The PDK used here is IHP SG13G2 with a modified .lib file: the timing, capacitance and power values were changed, while the .lef, .gds and wire RC files are unchanged. All results below are for the modified .lib, and differ from what the original PDK gives.

===== config.mk =====
export PLATFORM = ihp-sg13g2
export DESIGN_NAME = variable_delay_line
export DESIGN_NICKNAME = d
export VERILOG_FILES = /design/src/rtl/variable_delay_line.sv
export SDC_FILE = /design/constraint.sdc
export NUM_CORES = 1
export LEC_CHECK = 0
export ABC_AREA = 0
export BUFFER_PORTS_ARGS = -buffer_cell sg13g2_buf_4
export CAP_MARGIN = 20
export CORE_ASPECT_RATIO = 0.75
export CORE_MARGIN = 24
export CORE_UTILIZATION = 50
export CTS_CLUSTER_DIAMETER = 60
export DETAILED_ROUTE_END_ITERATION = 7
export LIB_FILES = /design/modified/sg13g2_stdcell_typ_1p20V_25C.lib
export PLACE_DENSITY = 0.81
export SYNTH_ARGS = -nofsm -noshare
export SYNTH_HDL_FRONTEND = slang
export SYNTH_SLANG_ARGS = --single-unit

===== constraint.sdc =====
create_clock -name clk -period 1.04 [get_ports clk]
set_clock_uncertainty 0.2 [all_clocks]
set_input_delay 0.052 -clock clk [delete_from_list [all_inputs] [get_ports clk]]
set_output_delay 0.052 -clock clk [all_outputs]
set_load 0.02 [all_outputs]

===== src/rtl/variable_delay_line.sv =====
// Runtime-programmable delay line: circular buffer with one write pointer and
// an offset read pointer; ovalid marks outputs that are true D-cycle-old samples.
module variable_delay_line #(
  parameter int unsigned N         = 8,
  parameter int unsigned MAX_DELAY = 16,
  parameter int unsigned AW        = $clog2(MAX_DELAY + 1)
) (
  input  logic          clk,
  input  logic          rst,
  input  logic [AW-1:0] delay_sel,
  input  logic [N-1:0]  idata,
  output logic [N-1:0]  odata,
  output logic          ovalid,
  output logic          cfg_err
);

  localparam int unsigned PW = (MAX_DELAY > 1) ? $clog2(MAX_DELAY) : 1;

  localparam logic [0:0] S_FILL = 1'b0;
  localparam logic [0:0] S_RUN  = 1'b1;

  logic [N-1:0]  mem_q [MAX_DELAY];
  logic [PW-1:0] wp_q, wp_d;
  logic [AW-1:0] cur_d_q, cur_d_d;
  logic [AW-1:0] fill_q, fill_d;
  logic [0:0]    state_q, state_d;
  logic          cfg_err_q, cfg_err_d;
  logic [AW-1:0] dsel_clamp_c;
  logic [AW-1:0] fill_inc_c;
  logic [AW:0]   rd_diff_c;
  logic [PW-1:0] rd_addr_c;

  // Clamp request, advance write pointer, and sequence fill/run.
  always_comb begin
    dsel_clamp_c = (delay_sel > AW'(MAX_DELAY)) ? AW'(MAX_DELAY) : delay_sel;
    cfg_err_d    = (delay_sel > AW'(MAX_DELAY));
    cur_d_d      = dsel_clamp_c;
    wp_d         = (wp_q == PW'(MAX_DELAY - 1)) ? '0 : wp_q + PW'(1);
    fill_inc_c   = fill_q + AW'(1);
    fill_d       = fill_q;
    state_d      = state_q;
    if (dsel_clamp_c != cur_d_q) begin
      fill_d  = '0;
      state_d = (dsel_clamp_c == '0) ? S_RUN : S_FILL;
    end else if (state_q == S_FILL) begin
      fill_d = fill_inc_c;
      if (fill_inc_c == cur_d_q) begin
        state_d = S_RUN;
      end
    end
  end

  always_ff @(posedge clk) begin
    if (rst) begin
      wp_q      <= '0;
      fill_q    <= '0;
      cur_d_q   <= dsel_clamp_c;
      cfg_err_q <= 1'b0;
      state_q   <= (dsel_clamp_c == '0) ? S_RUN : S_FILL;
    end else begin
      wp_q      <= wp_d;
      fill_q    <= fill_d;
      cur_d_q   <= cur_d_d;
      cfg_err_q <= cfg_err_d;
      state_q   <= state_d;
    end
  end

  // Storage is never cleared; output gating hides stale contents.
  always_ff @(posedge clk) begin
    mem_q[wp_q] <= idata;
  end

  // Depth need not be a power of two, so wrap by adding MAX_DELAY on borrow.
  always_comb begin
    rd_diff_c = (AW+1)'(wp_q) - (AW+1)'(cur_d_q);
    if (rd_diff_c[AW]) begin
      rd_diff_c = rd_diff_c + (AW+1)'(MAX_DELAY);
    end
    rd_addr_c = PW'(rd_diff_c);
  end

  // D=0 bypasses storage; D=MAX_DELAY reads the slot about to be overwritten.
  always_comb begin
    ovalid = (state_q == S_RUN);
    odata  = '0;
    if (ovalid) begin
      odata = (cur_d_q == '0) ? idata : mem_q[rd_addr_c];
    end
    cfg_err = cfg_err_q;
  end

endmodule


===== ihp-sg13g2_excerpts/config.mk =====
# Some lines of ihp-sg13g2/config.mk
# A value set with ?= is a default, which the design's own settings replace.
export DONT_USE_CELLS += \
sg13g2_lgcp_1 \
sg13g2_sighold \
sg13g2_slgcp_1 \
sg13g2_dfrbp_2
export CORE_MARGIN ?= 17.5
export PLACE_DENSITY ?= 0.65
export MIN_ROUTING_LAYER    ?= Metal2
export MAX_ROUTING_LAYER    ?= Metal5

===== ihp-sg13g2_excerpts/tech.lef =====
# Some lines of ihp-sg13g2/lef/sg13g2_tech.lef
LAYER Metal1
  TYPE ROUTING ;
  DIRECTION HORIZONTAL ;
  PITCH 0.42 ;
  WIDTH 0.16 ;
END Metal1
LAYER Metal2
  TYPE ROUTING ;
  DIRECTION VERTICAL ;
  PITCH 0.48 ;
  WIDTH 0.20 ;
END Metal2
LAYER Metal3
  TYPE ROUTING ;
  DIRECTION HORIZONTAL ;
  PITCH 0.42 ;
  WIDTH 0.20 ;
END Metal3
LAYER Metal4
  TYPE ROUTING ;
  DIRECTION VERTICAL ;
  PITCH 0.48 ;
  WIDTH 0.20 ;
END Metal4
LAYER Metal5
  TYPE ROUTING ;
  DIRECTION HORIZONTAL ;
  PITCH 0.42 ;
  WIDTH 0.20 ;
END Metal5
# Some lines of ihp-sg13g2/lef/sg13g2_stdcell.lef
SITE CoreSite
  CLASS CORE ;
  SIZE 0.48 BY 3.78 ;
END CoreSite

===== ihp-sg13g2_excerpts/setRC.tcl =====
# Some lines of ihp-sg13g2/setRC.tcl
# kohm/um and pF/um, for estimates until the routed wires are extracted.
set_layer_rc -layer Metal2 -resistance 2.53519E-03 -capacitance 1.69121E-04
set_layer_rc -layer Metal3 -resistance 1.54329E-03 -capacitance 1.82832E-04
set_layer_rc -layer Metal4 -resistance 6.31424E-04 -capacitance 1.66454E-04
set_layer_rc -layer Metal5 -resistance 6.84051E-04 -capacitance 8.57431E-05
set_wire_rc -signal -resistance 2.07259E-03 -capacitance 1.73072E-04
set_wire_rc -clock -resistance 2.48603E-03 -capacitance 1.44812E-04

===== ihp-sg13g2_excerpts/modified/cells.lib =====
/* modified .lib: these are not the original PDK's values */
/* Excerpt of the modified library that the flow read. Cells: for some kinds of gate, the type with
   the most total area after synthesis. Some cells of the worst setup path after layout are
   included. Delay tables are given for some arcs of that path, cut to the rows and columns near its
   slews and loads. Where several tables fit an arc's edges, the slowest sets its delay; tables that
   set no delay on this path are left out. Further tables are examples, with their first few index
   points only. Other cells, attributes and tables are omitted. */
/* /design/modified/sg13g2_stdcell_typ_1p20V_25C.lib (modified) */
library (sg13g2_stdcell_typ_1p20V_25C) {
  delay_model : table_lookup;
  capacitive_load_unit (1,pf);
  leakage_power_unit : "1pW";
  time_unit : "1ns";
  voltage_unit : "1V";
  input_threshold_pct_fall : 50;
  input_threshold_pct_rise : 50;
  nom_voltage : 1.2;
  output_threshold_pct_fall : 50;
  output_threshold_pct_rise : 50;
  slew_lower_threshold_pct_fall : 20;
  slew_lower_threshold_pct_rise : 20;
  slew_upper_threshold_pct_fall : 80;
  slew_upper_threshold_pct_rise : 80;
  power_lut_template (POWER_7x7ds1) {
    variable_1 : input_transition_time;
    variable_2 : total_output_net_capacitance;
  }
  lu_table_template (TIMING_DELAY_7x7ds1) {
    variable_1 : input_net_transition;
    variable_2 : total_output_net_capacitance;
  }
  power_lut_template (passive_POWER_7x1ds1) {
    variable_1 : input_transition_time;
  }
  cell (sg13g2_a21oi_1) {
    area : 9.072;
    cell_leakage_power : 161.413;
    pin (Y) {
      direction : "output";
      function : "!((A1*A2)+B1)";
      timing () {
        related_pin : "A2";
        timing_sense : negative_unate;
        timing_type : combinational;
        cell_fall (TIMING_DELAY_7x7ds1) {
          index_1 ("0.0186, 0.0966");
          index_2 ("0.001, 0.0234");
          values ( \
            "0.0349811, 0.110594", \
            "0.0580202, 0.140466" \
          );
        }
      }
    }
    pin (A1) {
      direction : "input";
      capacitance : 0.00256183;
    }
    pin (A2) {
      direction : "input";
      capacitance : 0.00259207;
    }
    pin (B1) {
      direction : "input";
      capacitance : 0.00244655;
    }
  }
  cell (sg13g2_a22oi_1) {
    area : 10.8486;
    pin (Y) {
      direction : "output";
      function : "!((A1*A2)+(B1*B2))";
      timing () {
        related_pin : "A1";
        timing_sense : negative_unate;
        timing_type : combinational;
        when : "(A2 * B1)";
        cell_rise (TIMING_DELAY_7x7ds1) {
          index_1 ("0.0186, 0.0966");
          index_2 ("0.001, 0.0234");
          values ( \
            "0.0432602, 0.14844", \
            "0.0656224, 0.175085" \
          );
        }
      }
    }
    pin (A1) {
      direction : "input";
      capacitance : 0.00263807;
    }
    pin (A2) {
      direction : "input";
      capacitance : 0.00263134;
    }
    pin (B1) {
      direction : "input";
      capacitance : 0.00258219;
    }
    pin (B2) {
      direction : "input";
      capacitance : 0.00256308;
    }
  }
  cell (sg13g2_and2_1) {
    area : 9.072;
    cell_leakage_power : 133.482;
    pin (X) {
      direction : "output";
      function : "(A*B)";
      timing () {
        related_pin : "A";
        timing_sense : positive_unate;
        timing_type : combinational;
        cell_rise (TIMING_DELAY_7x7ds1) {
          index_1 ("0.0186, 0.0966");
          index_2 ("0.001, 0.0234");
          values ( \
            "0.0556899, 0.113469", \
            "0.0827292, 0.141326" \
          );
        }
      }
    }
    pin (A) {
      direction : "input";
      capacitance : 0.00216118;
    }
    pin (B) {
      direction : "input";
      capacitance : 0.0021557;
    }
  }
  cell (sg13g2_buf_2) {
    area : 9.072;
    cell_leakage_power : 190.622;
    pin (X) {
      direction : "output";
      function : "A";
    }
    pin (A) {
      direction : "input";
      capacitance : 0.00222637;
    }
  }
  cell (sg13g2_buf_4) {
    area : 14.5152;
    pin (X) {
      direction : "output";
      function : "A";
      timing () {
        related_pin : "A";
        timing_sense : positive_unate;
        timing_type : combinational;
        cell_fall (TIMING_DELAY_7x7ds1) {
          index_1 ("0.0186, 0.0966, 0.174");
          index_2 ("0.001, 0.0936, 0.156");
          values ( \
            "0.046209, 0.093718, 0.119924", \
            "0.0738854, 0.122141, 0.148462", \
            "0.0921485, 0.141948, 0.168246" \
          );
        }
      }
    }
    pin (A) {
      direction : "input";
      capacitance : 0.00314683;
    }
  }
  cell (sg13g2_dfrbpq_1) {
    area : 48.9888;
    cell_leakage_power : 464.57;
    pin (Q) {
      direction : "output";
      function : "IQ";
    }
    pin (CLK) {
      direction : "input";
      capacitance : 0.00221574;
      internal_power () {
        rise_power (passive_POWER_7x1ds1) {
          index_1 ("0.0186, 0.0966, 0.174");
          values ( \
            "0.0145818, 0.0140719, 0.0141067" \
          );
        }
      }
    }
    pin (D) {
      direction : "input";
      capacitance : 0.0011357;
    }
    pin (RESET_B) {
      direction : "input";
      capacitance : 0.00406933;
    }
    ff (IQ,IQN) {
      clear : "RESET_B'";
      clocked_on : "CLK";
      next_state : "D";
    }
  }
  cell (sg13g2_dfrbpq_2) {
    area : 50.8032;
    pin (Q) {
      direction : "output";
      function : "IQ";
      timing () {
        related_pin : "CLK";
        timing_sense : non_unate;
        timing_type : rising_edge;
        cell_rise (TIMING_DELAY_7x7ds1) {
          index_1 ("0.0186, 0.0966, 0.174");
          index_2 ("0.001, 0.0468");
          values ( \
            "0.145707, 0.208143", \
            "0.178374, 0.240803", \
            "0.200722, 0.263137" \
          );
        }
      }
    }
    pin (CLK) {
      direction : "input";
      capacitance : 0.00222325;
    }
    pin (D) {
      direction : "input";
      capacitance : 0.00113862;
    }
    pin (RESET_B) {
      direction : "input";
      capacitance : 0.00410458;
    }
    ff (IQ,IQN) {
      clear : "RESET_B'";
      clocked_on : "CLK";
      next_state : "D";
    }
  }
  cell (sg13g2_inv_1) {
    area : 5.4432;
    cell_leakage_power : 75.6038;
    pin (Y) {
      direction : "output";
      function : "!(A)";
      timing () {
        related_pin : "A";
        timing_sense : negative_unate;
        timing_type : combinational;
        cell_rise (TIMING_DELAY_7x7ds1) {
          index_1 ("0.0186, 0.0966, 0.174");
          index_2 ("0.001, 0.0234");
          values ( \
            "0.0166574, 0.0687665", \
            "0.0322651, 0.103177", \
            "0.040062, 0.130434" \
          );
        }
      }
    }
    pin (A) {
      direction : "input";
      capacitance : 0.00263805;
    }
  }
  cell (sg13g2_mux2_1) {
    area : 18.144;
    cell_leakage_power : 238.949;
    pin (X) {
      direction : "output";
      function : "(!S*A0)+(S*A1)";
      internal_power () {
        related_pin : "S";
        rise_power (POWER_7x7ds1) {
          index_1 ("0.0186, 0.0966, 0.174");
          index_2 ("0.001, 0.0234");
          values ( \
            "0.00998445, 0.0104031", \
            "0.00988397, 0.0102814", \
            "0.00984965, 0.0101692" \
          );
        }
      }
    }
    pin (A0) {
      direction : "input";
      capacitance : 0.00280836;
    }
    pin (A1) {
      direction : "input";
      capacitance : 0.00291346;
    }
    pin (S) {
      direction : "input";
      capacitance : 0.00510081;
    }
  }
  cell (sg13g2_mux4_1) {
    area : 38.1024;
    pin (X) {
      direction : "output";
      function : "(A0*(!S0*!S1))+(A1*(S0*!S1))+(A2*(!S0*S1))+(A3*(S0*S1))";
      timing () {
        related_pin : "A3";
        timing_sense : positive_unate;
        timing_type : combinational;
        cell_fall (TIMING_DELAY_7x7ds1) {
          index_1 ("0.0186, 0.0966");
          index_2 ("0.001, 0.0234, 0.039");
          values ( \
            "0.128735, 0.189443, 0.219474", \
            "0.151671, 0.212274, 0.242498" \
          );
        }
      }
    }
    pin (A0) {
      direction : "input";
      capacitance : 0.00281022;
    }
    pin (A1) {
      direction : "input";
      capacitance : 0.00278734;
    }
    pin (A2) {
      direction : "input";
      capacitance : 0.00280886;
    }
    pin (A3) {
      direction : "input";
      capacitance : 0.00287124;
    }
    pin (S0) {
      direction : "input";
      capacitance : 0.00833127;
    }
    pin (S1) {
      direction : "input";
      capacitance : 0.00506823;
    }
  }
  cell (sg13g2_nand2b_1) {
    area : 9.072;
    cell_leakage_power : 154.342;
    pin (Y) {
      direction : "output";
      function : "!(!A_N*B)";
      timing () {
        related_pin : "B";
        timing_sense : negative_unate;
        timing_type : combinational;
        cell_fall (TIMING_DELAY_7x7ds1) {
          index_1 ("0.0966, 0.174");
          index_2 ("0.001, 0.0234");
          values ( \
            "0.059334, 0.162927", \
            "0.0731631, 0.192866" \
          );
        }
      }
    }
    pin (A_N) {
      direction : "input";
      capacitance : 0.00210765;
    }
    pin (B) {
      direction : "input";
      capacitance : 0.00284385;
    }
  }
  cell (sg13g2_nor2_1) {
    area : 7.2576;
    cell_leakage_power : 125.214;
    pin (Y) {
      direction : "output";
      function : "!(A+B)";
      timing () {
        related_pin : "A";
        timing_sense : negative_unate;
        timing_type : combinational;
        cell_rise (TIMING_DELAY_7x7ds1) {
          index_1 ("0.0186, 0.0966, 0.174");
          index_2 ("0.001, 0.0234, 0.039");
          values ( \
            "0.0322999, 0.133146, 0.202276", \
            "0.0505202, 0.157111, 0.226473", \
            "0.0604204, 0.178021, 0.248268" \
          );
        }
      }
      internal_power () {
        related_pin : "B";
        rise_power (POWER_7x7ds1) {
          index_1 ("0.0186, 0.0966, 0.174");
          index_2 ("0.001, 0.0234");
          values ( \
            "0.00307025, 0.00364451", \
            "0.0029556, 0.00329636", \
            "0.00316739, 0.00326596" \
          );
        }
      }
    }
    pin (A) {
      direction : "input";
      capacitance : 0.00282783;
    }
    pin (B) {
      direction : "input";
      capacitance : 0.00271473;
    }
  }
  cell (sg13g2_o21ai_1) {
    area : 9.072;
    cell_leakage_power : 172.23;
    pin (Y) {
      direction : "output";
      function : "!((A1+A2)*B1)";
      timing () {
        related_pin : "B1";
        timing_sense : negative_unate;
        timing_type : combinational;
        when : "(!A1 * A2)";
        cell_rise (TIMING_DELAY_7x7ds1) {
          index_1 ("0.0186, 0.0966");
          index_2 ("0.001, 0.0234");
          values ( \
            "0.0165131, 0.0654337", \
            "0.031495, 0.0927713" \
          );
        }
      }
    }
    pin (A1) {
      direction : "input";
      capacitance : 0.00286582;
    }
    pin (A2) {
      direction : "input";
      capacitance : 0.00283951;
    }
    pin (B1) {
      direction : "input";
      capacitance : 0.00272819;
    }
  }
  cell (sg13g2_or3_1) {
    area : 12.7008;
    cell_leakage_power : 171.911;
    pin (X) {
      direction : "output";
      function : "(A+B+C)";
      timing () {
        related_pin : "A";
        timing_sense : positive_unate;
        timing_type : combinational;
        cell_rise (TIMING_DELAY_7x7ds1) {
          index_1 ("0.0186, 0.0966");
          index_2 ("0.001, 0.0234, 0.039");
          values ( \
            "0.0535818, 0.109724, 0.146003", \
            "0.0875169, 0.143986, 0.180232" \
          );
        }
      }
    }
    pin (A) {
      direction : "input";
      capacitance : 0.00303525;
    }
    pin (B) {
      direction : "input";
      capacitance : 0.00295733;
    }
    pin (C) {
      direction : "input";
      capacitance : 0.0028116;
    }
  }
  cell (sg13g2_tiehi) {
    area : 7.2576;
    cell_leakage_power : 48.1949;
    pin (L_HI) {
      direction : "output";
      function : "1";
    }
  }
  cell (sg13g2_xnor2_1) {
    area : 14.5152;
    cell_leakage_power : 245.406;
    pin (Y) {
      direction : "output";
      function : "!(A^B)";
      timing () {
        related_pin : "A";
        timing_sense : non_unate;
        timing_type : combinational;
        cell_rise (TIMING_DELAY_7x7ds1) {
          index_1 ("0.0186, 0.0966, 0.174");
          index_2 ("0.001, 0.0234");
          values ( \
            "0.0299179, 0.102528", \
            "0.0450658, 0.120221", \
            "0.054476, 0.135502" \
          );
        }
      }
    }
    pin (A) {
      direction : "input";
      capacitance : 0.00624019;
    }
    pin (B) {
      direction : "input";
      capacitance : 0.00564802;
    }
  }
}

# results with the modified .lib
# Use of the excerpt's cells after synthesis

Cells by type:

| library cell     | count | area (um2) |
|---|---|---|
| dfrbpq_1         | 144   | 7054.4 |
| mux2_1           | 169   | 3066.3 |
| nor2_1           | 77    | 558.8 |
| o21ai_1          | 60    | 544.3 |
| mux4_1           | 10    | 381.0 |
| nand2b_1         | 41    | 372.0 |
| a21oi_1          | 31    | 281.2 |
| buf_2            | 28    | 254.0 |
| a22oi_1          | 17    | 184.4 |
| xnor2_1          | 12    | 174.2 |
| buf_4            | 11    | 159.7 |
| or3_1            | 9     | 114.3 |
| inv_1            | 8     | 43.5 |
| and2_1           | 1     | 9.1 |
| tiehi            | 1     | 7.3 |
| other types (17) | 134   | 1333.6 |
| total            | 753   | 14538.1 |

# Cell delays on the worst setup path of the routed design

Loads are pin plus wire capacitance. Wire resistance can move a delay away from a plain table lookup.

Kind: register -> output
Launch clock arrival: 0.2493 ns

Arc by arc:

| library cell | arc    | edge in and out | input wire delay (ns) | slew at the input (ns) | load capacitance (pF) | arc delay (ns) |
|---|---|---|---|---|---|---|
| dfrbpq_2     | CLK->Q | rise->rise      | 0.0000                | 0.0190                 | 0.0212                | 0.1734 |
| buf_4        | A->X   | rise->rise      | 0.0002                | 0.0480                 | 0.0414                | 0.0882 |
| buf_1        | A->X   | rise->rise      | 0.0006                | 0.0419                 | 0.0328                | 0.1120 |
| nand2b_1     | B->Y   | rise->fall      | 0.0006                | 0.1031                 | 0.0097                | 0.1011 |
| o21ai_1      | B1->Y  | fall->rise      | 0.0001                | 0.0721                 | 0.0121                | 0.0552 |
| a21oi_1      | A2->Y  | rise->fall      | 0.0002                | 0.0953                 | 0.0121                | 0.0983 |
| mux4_1       | A3->X  | fall->fall      | 0.0003                | 0.0733                 | 0.0135                | 0.1784 |
| a22oi_1      | A1->Y  | fall->rise      | 0.0003                | 0.0527                 | 0.0207                | 0.1470 |
| o21ai_1      | B1->Y  | rise->fall      | 0.0006                | 0.1634                 | 0.0045                | 0.0516 |
| buf_4        | A->X   | fall->fall      | 0.0000                | 0.0388                 | 0.0254                | 0.0657 |

Arrival: 1.3235 ns
Required time: 0.7880 ns
Setup slack: -0.5355 ns

# results with the modified .lib
==> flow_summary.json <==
{
  "core_area_mm2": 0.02827,
  "ys.flop_type": "dfrbpq_1",
  "grtUsageTotal": 0.08500,
  "power_density_mw_per_mm2": 1159,
  "cts_sinks": 144,
  "gr-total-overflow": 0,
  "gr-usage-metal3": 0.1344,
  "seqPwrFrac": 0.527,
  "arrival_ns": 1.32,
  "synth_compound_area_frac": 0.07147,
  "seq_area_frac_synth": 0.4852,
  "synth_top_area_frac": 0.4852,
  "leakage_nw": 674.5,
  "period_share": 1.515,
  "n_tap_cell": 0,
  "fmax_ghz": 0.6347,
  "critical_path.max_stage_delay_ns": 0.18,
  "die_w_um": 244.9,
  "die_area_mm2": 0.04792,
  "ys_seq_elements": 144,
  "cts_buffer_depth": 3,
  "cp-start-kind": "flop",
  "p_sw_frac": 0.1519,
  "synth_top_area_cell": "dfrbpq_1",
  "peakVddDrop_v": 0.02370,
  "clockPowerShare": 0.341,
  "p_total_w": 0.02243,
  "avgViaCountPerCell": 6.250,
  "hold_viol": 0,
  "cts_root_buf": "buf_8",
  "firstDrtPassIters": 7,
  "intPower_w": 0.01902,
  "violations": "max-fanout violations, negative setup slack",
  "yosys_warnings": 1,
  "synthCells": 753,
  "dp_hpwl_um": 20650,
  "hold_class": "primary input to flop",
  "syn_to_final_growth_pct": 33.07,
  "synth_comb_area_leader": "multiplexers",
  "synthesis.area_mm2": 0.01454,
  "outcome": "finished with violations",
  "finalSetupViolCount": 108,
  "nNetsFinal": 1114,
  "htree_num_levels": 5,
  "worst_pin_slew_ns": 0.1995,
  "layout_min_cycle_time_ns": 1.576,
  "cts_made_buffers": 49,
  "worst-path-max-fanout": 8,
  "port_buffers": 24,
  "synth_area_per_cell_um2": 19.31,
  "insertion_delay_ns": 0.25,
  "cap_violations": 0,
  "grt_setup_unrepaired": "true",
  "die_h_um": 195.7,
  "wl_per_cell_um": 30.60,
  "ant_nets": 0,
  "grtUsagemetal2": 0.2103,
  "yosys-mux-area-fraction": 0.2371,
  "clk_pin_slew_worst_paths_ns": 0.02,
  "metal4_usage": 0.003755,
  "globalRoute.busiestLayer": "Metal2",
  "grt_pass1_vias": 6619,
  "drv_slew": 0,
  "diodes": 0,
  "drv_fanout": 1,
  "grt_antenna_before_repair": 0,
  "setup_tns_ns": -7.381,
  "synth.distinct_cells": 32,
  "required_ns": 0.79,
  "cpMaxStageDelayCell": "mux4_1",
  "nFillCells": 1150,
  "synth.cells.most_frequent": "169 x mux2_1, 144 x dfrbpq_1, 77 x nor2_1",
  "path_cells": "buf_4 > buf_1 > nand2b_1 > o21ai_1 > a21oi_1 > mux4_1 > a22oi_1 > o21ai_1 > buf_4",
  "synth_simple_gate_area_frac": 0.1278,
  "pin_count": 25,
  "p_sw_w": 0.003408,
  "drive_gt1_frac": 0.2040,
  "yosysMostFrequentCell": "mux2_1",
  "crit_type": "flop to primary output",
  "vias": 6956,
  "rows": 38,
  "maxSlewHeadroom": 0.9204,
  "synth_xor_area_frac": 0.01797,
  "endpoint_kind": "primary output",
  "wl_um": 34060,
  "comb_power_share": 0.132,
  "gp_congestion": 0.4523,
  "cts_tree": "built",
  "synth_area_leaders": "dfrbpq_1 49%, mux2_1 21%, nor2_1 3.8%",
  "drc": 0,
  "drtIter0Drc": 530,
  "grt_pass1_wl_um": 47420,
  "setup_ws_ns": -0.5355,
  "grt_max_degree": 17,
  "start_util": 0.5143
}
## layer usage
layer | up-vias | wire length [µm]
Metal4 | 11 | 2588
Metal3 | 399 | 14050
Metal2 | 3226 | 17360
Metal5 | - | 55
Metal1 | 3320 | -
## cell families after synthesis
kind of cell,after synthesis
muxes,179
buffers and inverters,86
DFF,144
and+or+nand+nor,215
other,1
AOI/OAI and AO/OA,110
xor gates and xnor gates,18
## worst max-delay path, delay by kind of cell, from the launching register on
kind | cells | cell delay [ns]
buffers and inverters | 3 | 0.27
AO/OA/AOI/OAI | 4 | 0.36
flip-flops | 1 | 0.17
AND/OR/NAND/NOR | 1 | 0.10
multiplexers | 1 | 0.18
## path summary, 6_finish.rpt
kind	startpoint	to	slack, ns	cells after the start
worst max-delay path	cur_d_q[0]	odata[6]	-0.54	9
worst min-delay path	delay_sel[4]	cur_d_q[1]	0.02	3
worst max register to register	wp_q[0]	mem_q[4][2]	-0.08	8
worst min register to register	mem_q[12][4]	mem_q[12][4]	0.06	1
## flip-flops by register name (all words and copies together), names as in the netlist
name and count:
ovalid 1, cur_d_q 5, wp_q 4, mem_q 128, fill_q 5, cfg_err 1
## area by class of cell
type	count	area, µm²	area share
tie cells	144	1045	0.05402
inverters	8	48.99	0.002532
multi-input cells	522	6757	0.3492
repair buffers	230	2781	0.1438
clock buffers	65	1649	0.08525
flip-flops and latches	144	7065	0.3652
## through the flow
stage,utilization,area [µm²],worst slack (ns),hold WS [ns],cells
after global routing,0.6844,19350,-0.6293,-0.02619,1113
final,0.6844,19350,-0.5355,0.01750,1113
after floorplan,-,15590,-0.04454,-0.1200,896
after detailed placement,0.5761,16280,-0.3444,-0.05927,993
after CTS,0.6637,18760,-0.4636,0.004441,1093
after global placement,0.5761,16280,-0.2799,-0.05831,993
## power by group through the flow
| stage | clock [W] | sequential, W | combinational, W |
|---|---|---|---|
| 3_5_place_dp | 0 | 0.0118 | 0.00245 |
| 5_1_grt | 0.00796 | 0.0119 | 0.00313 |
| 6_report | 0.00765 | 0.0118 | 0.00296 |
| 2_1_floorplan | 0 | 0.0116 | 0.00205 |
| 3_3_place_gp | 0 | 0.0118 | 0.00239 |
| 4_1_cts | 0.00763 | 0.0118 | 0.00266 |
## cell usage in the layout, fill, tap and decap left out, types with 2 or more instances in the layout
master and instances:
dlygate4sd3_1 17, dfrbpq_2 6, tiehi 144, or3_1 8
nand2b_2 5, nor4_2 6, buf_4 38, nand2b_1 38
nor3_2 3, a22oi_1 17, mux2_1 169, nand4_1 2
a21oi_2 2, buf_16 18, or2_1 2, xor2_1 6
a21oi_1 30, nor2_2 10, dfrbpq_1 138, buf_1 90
nor2b_2 3, nor4_1 4, xnor2_1 12, nand2_1 18
nor2_1 68, buf_8 64, nand3_1 19, nor2b_1 8
inv_1 7, buf_2 67, o21ai_1 60, nand2_2 3
nor3_1 15, mux4_1 10
## timing repair
| item | 4_1_cts | 5_1_grt |
|---|---|---|
| setup buffers | 19 | 19 |
| resized for setup | 82 | 65 |
| hold endpoints to repair | 144 | 2 |
| hold buffers | 16 | 2 |
| pin swaps | 15 | 25 |
| endpoints found under the setup margin | 142 | 143 |
Power figures use the tool's default switching activity.
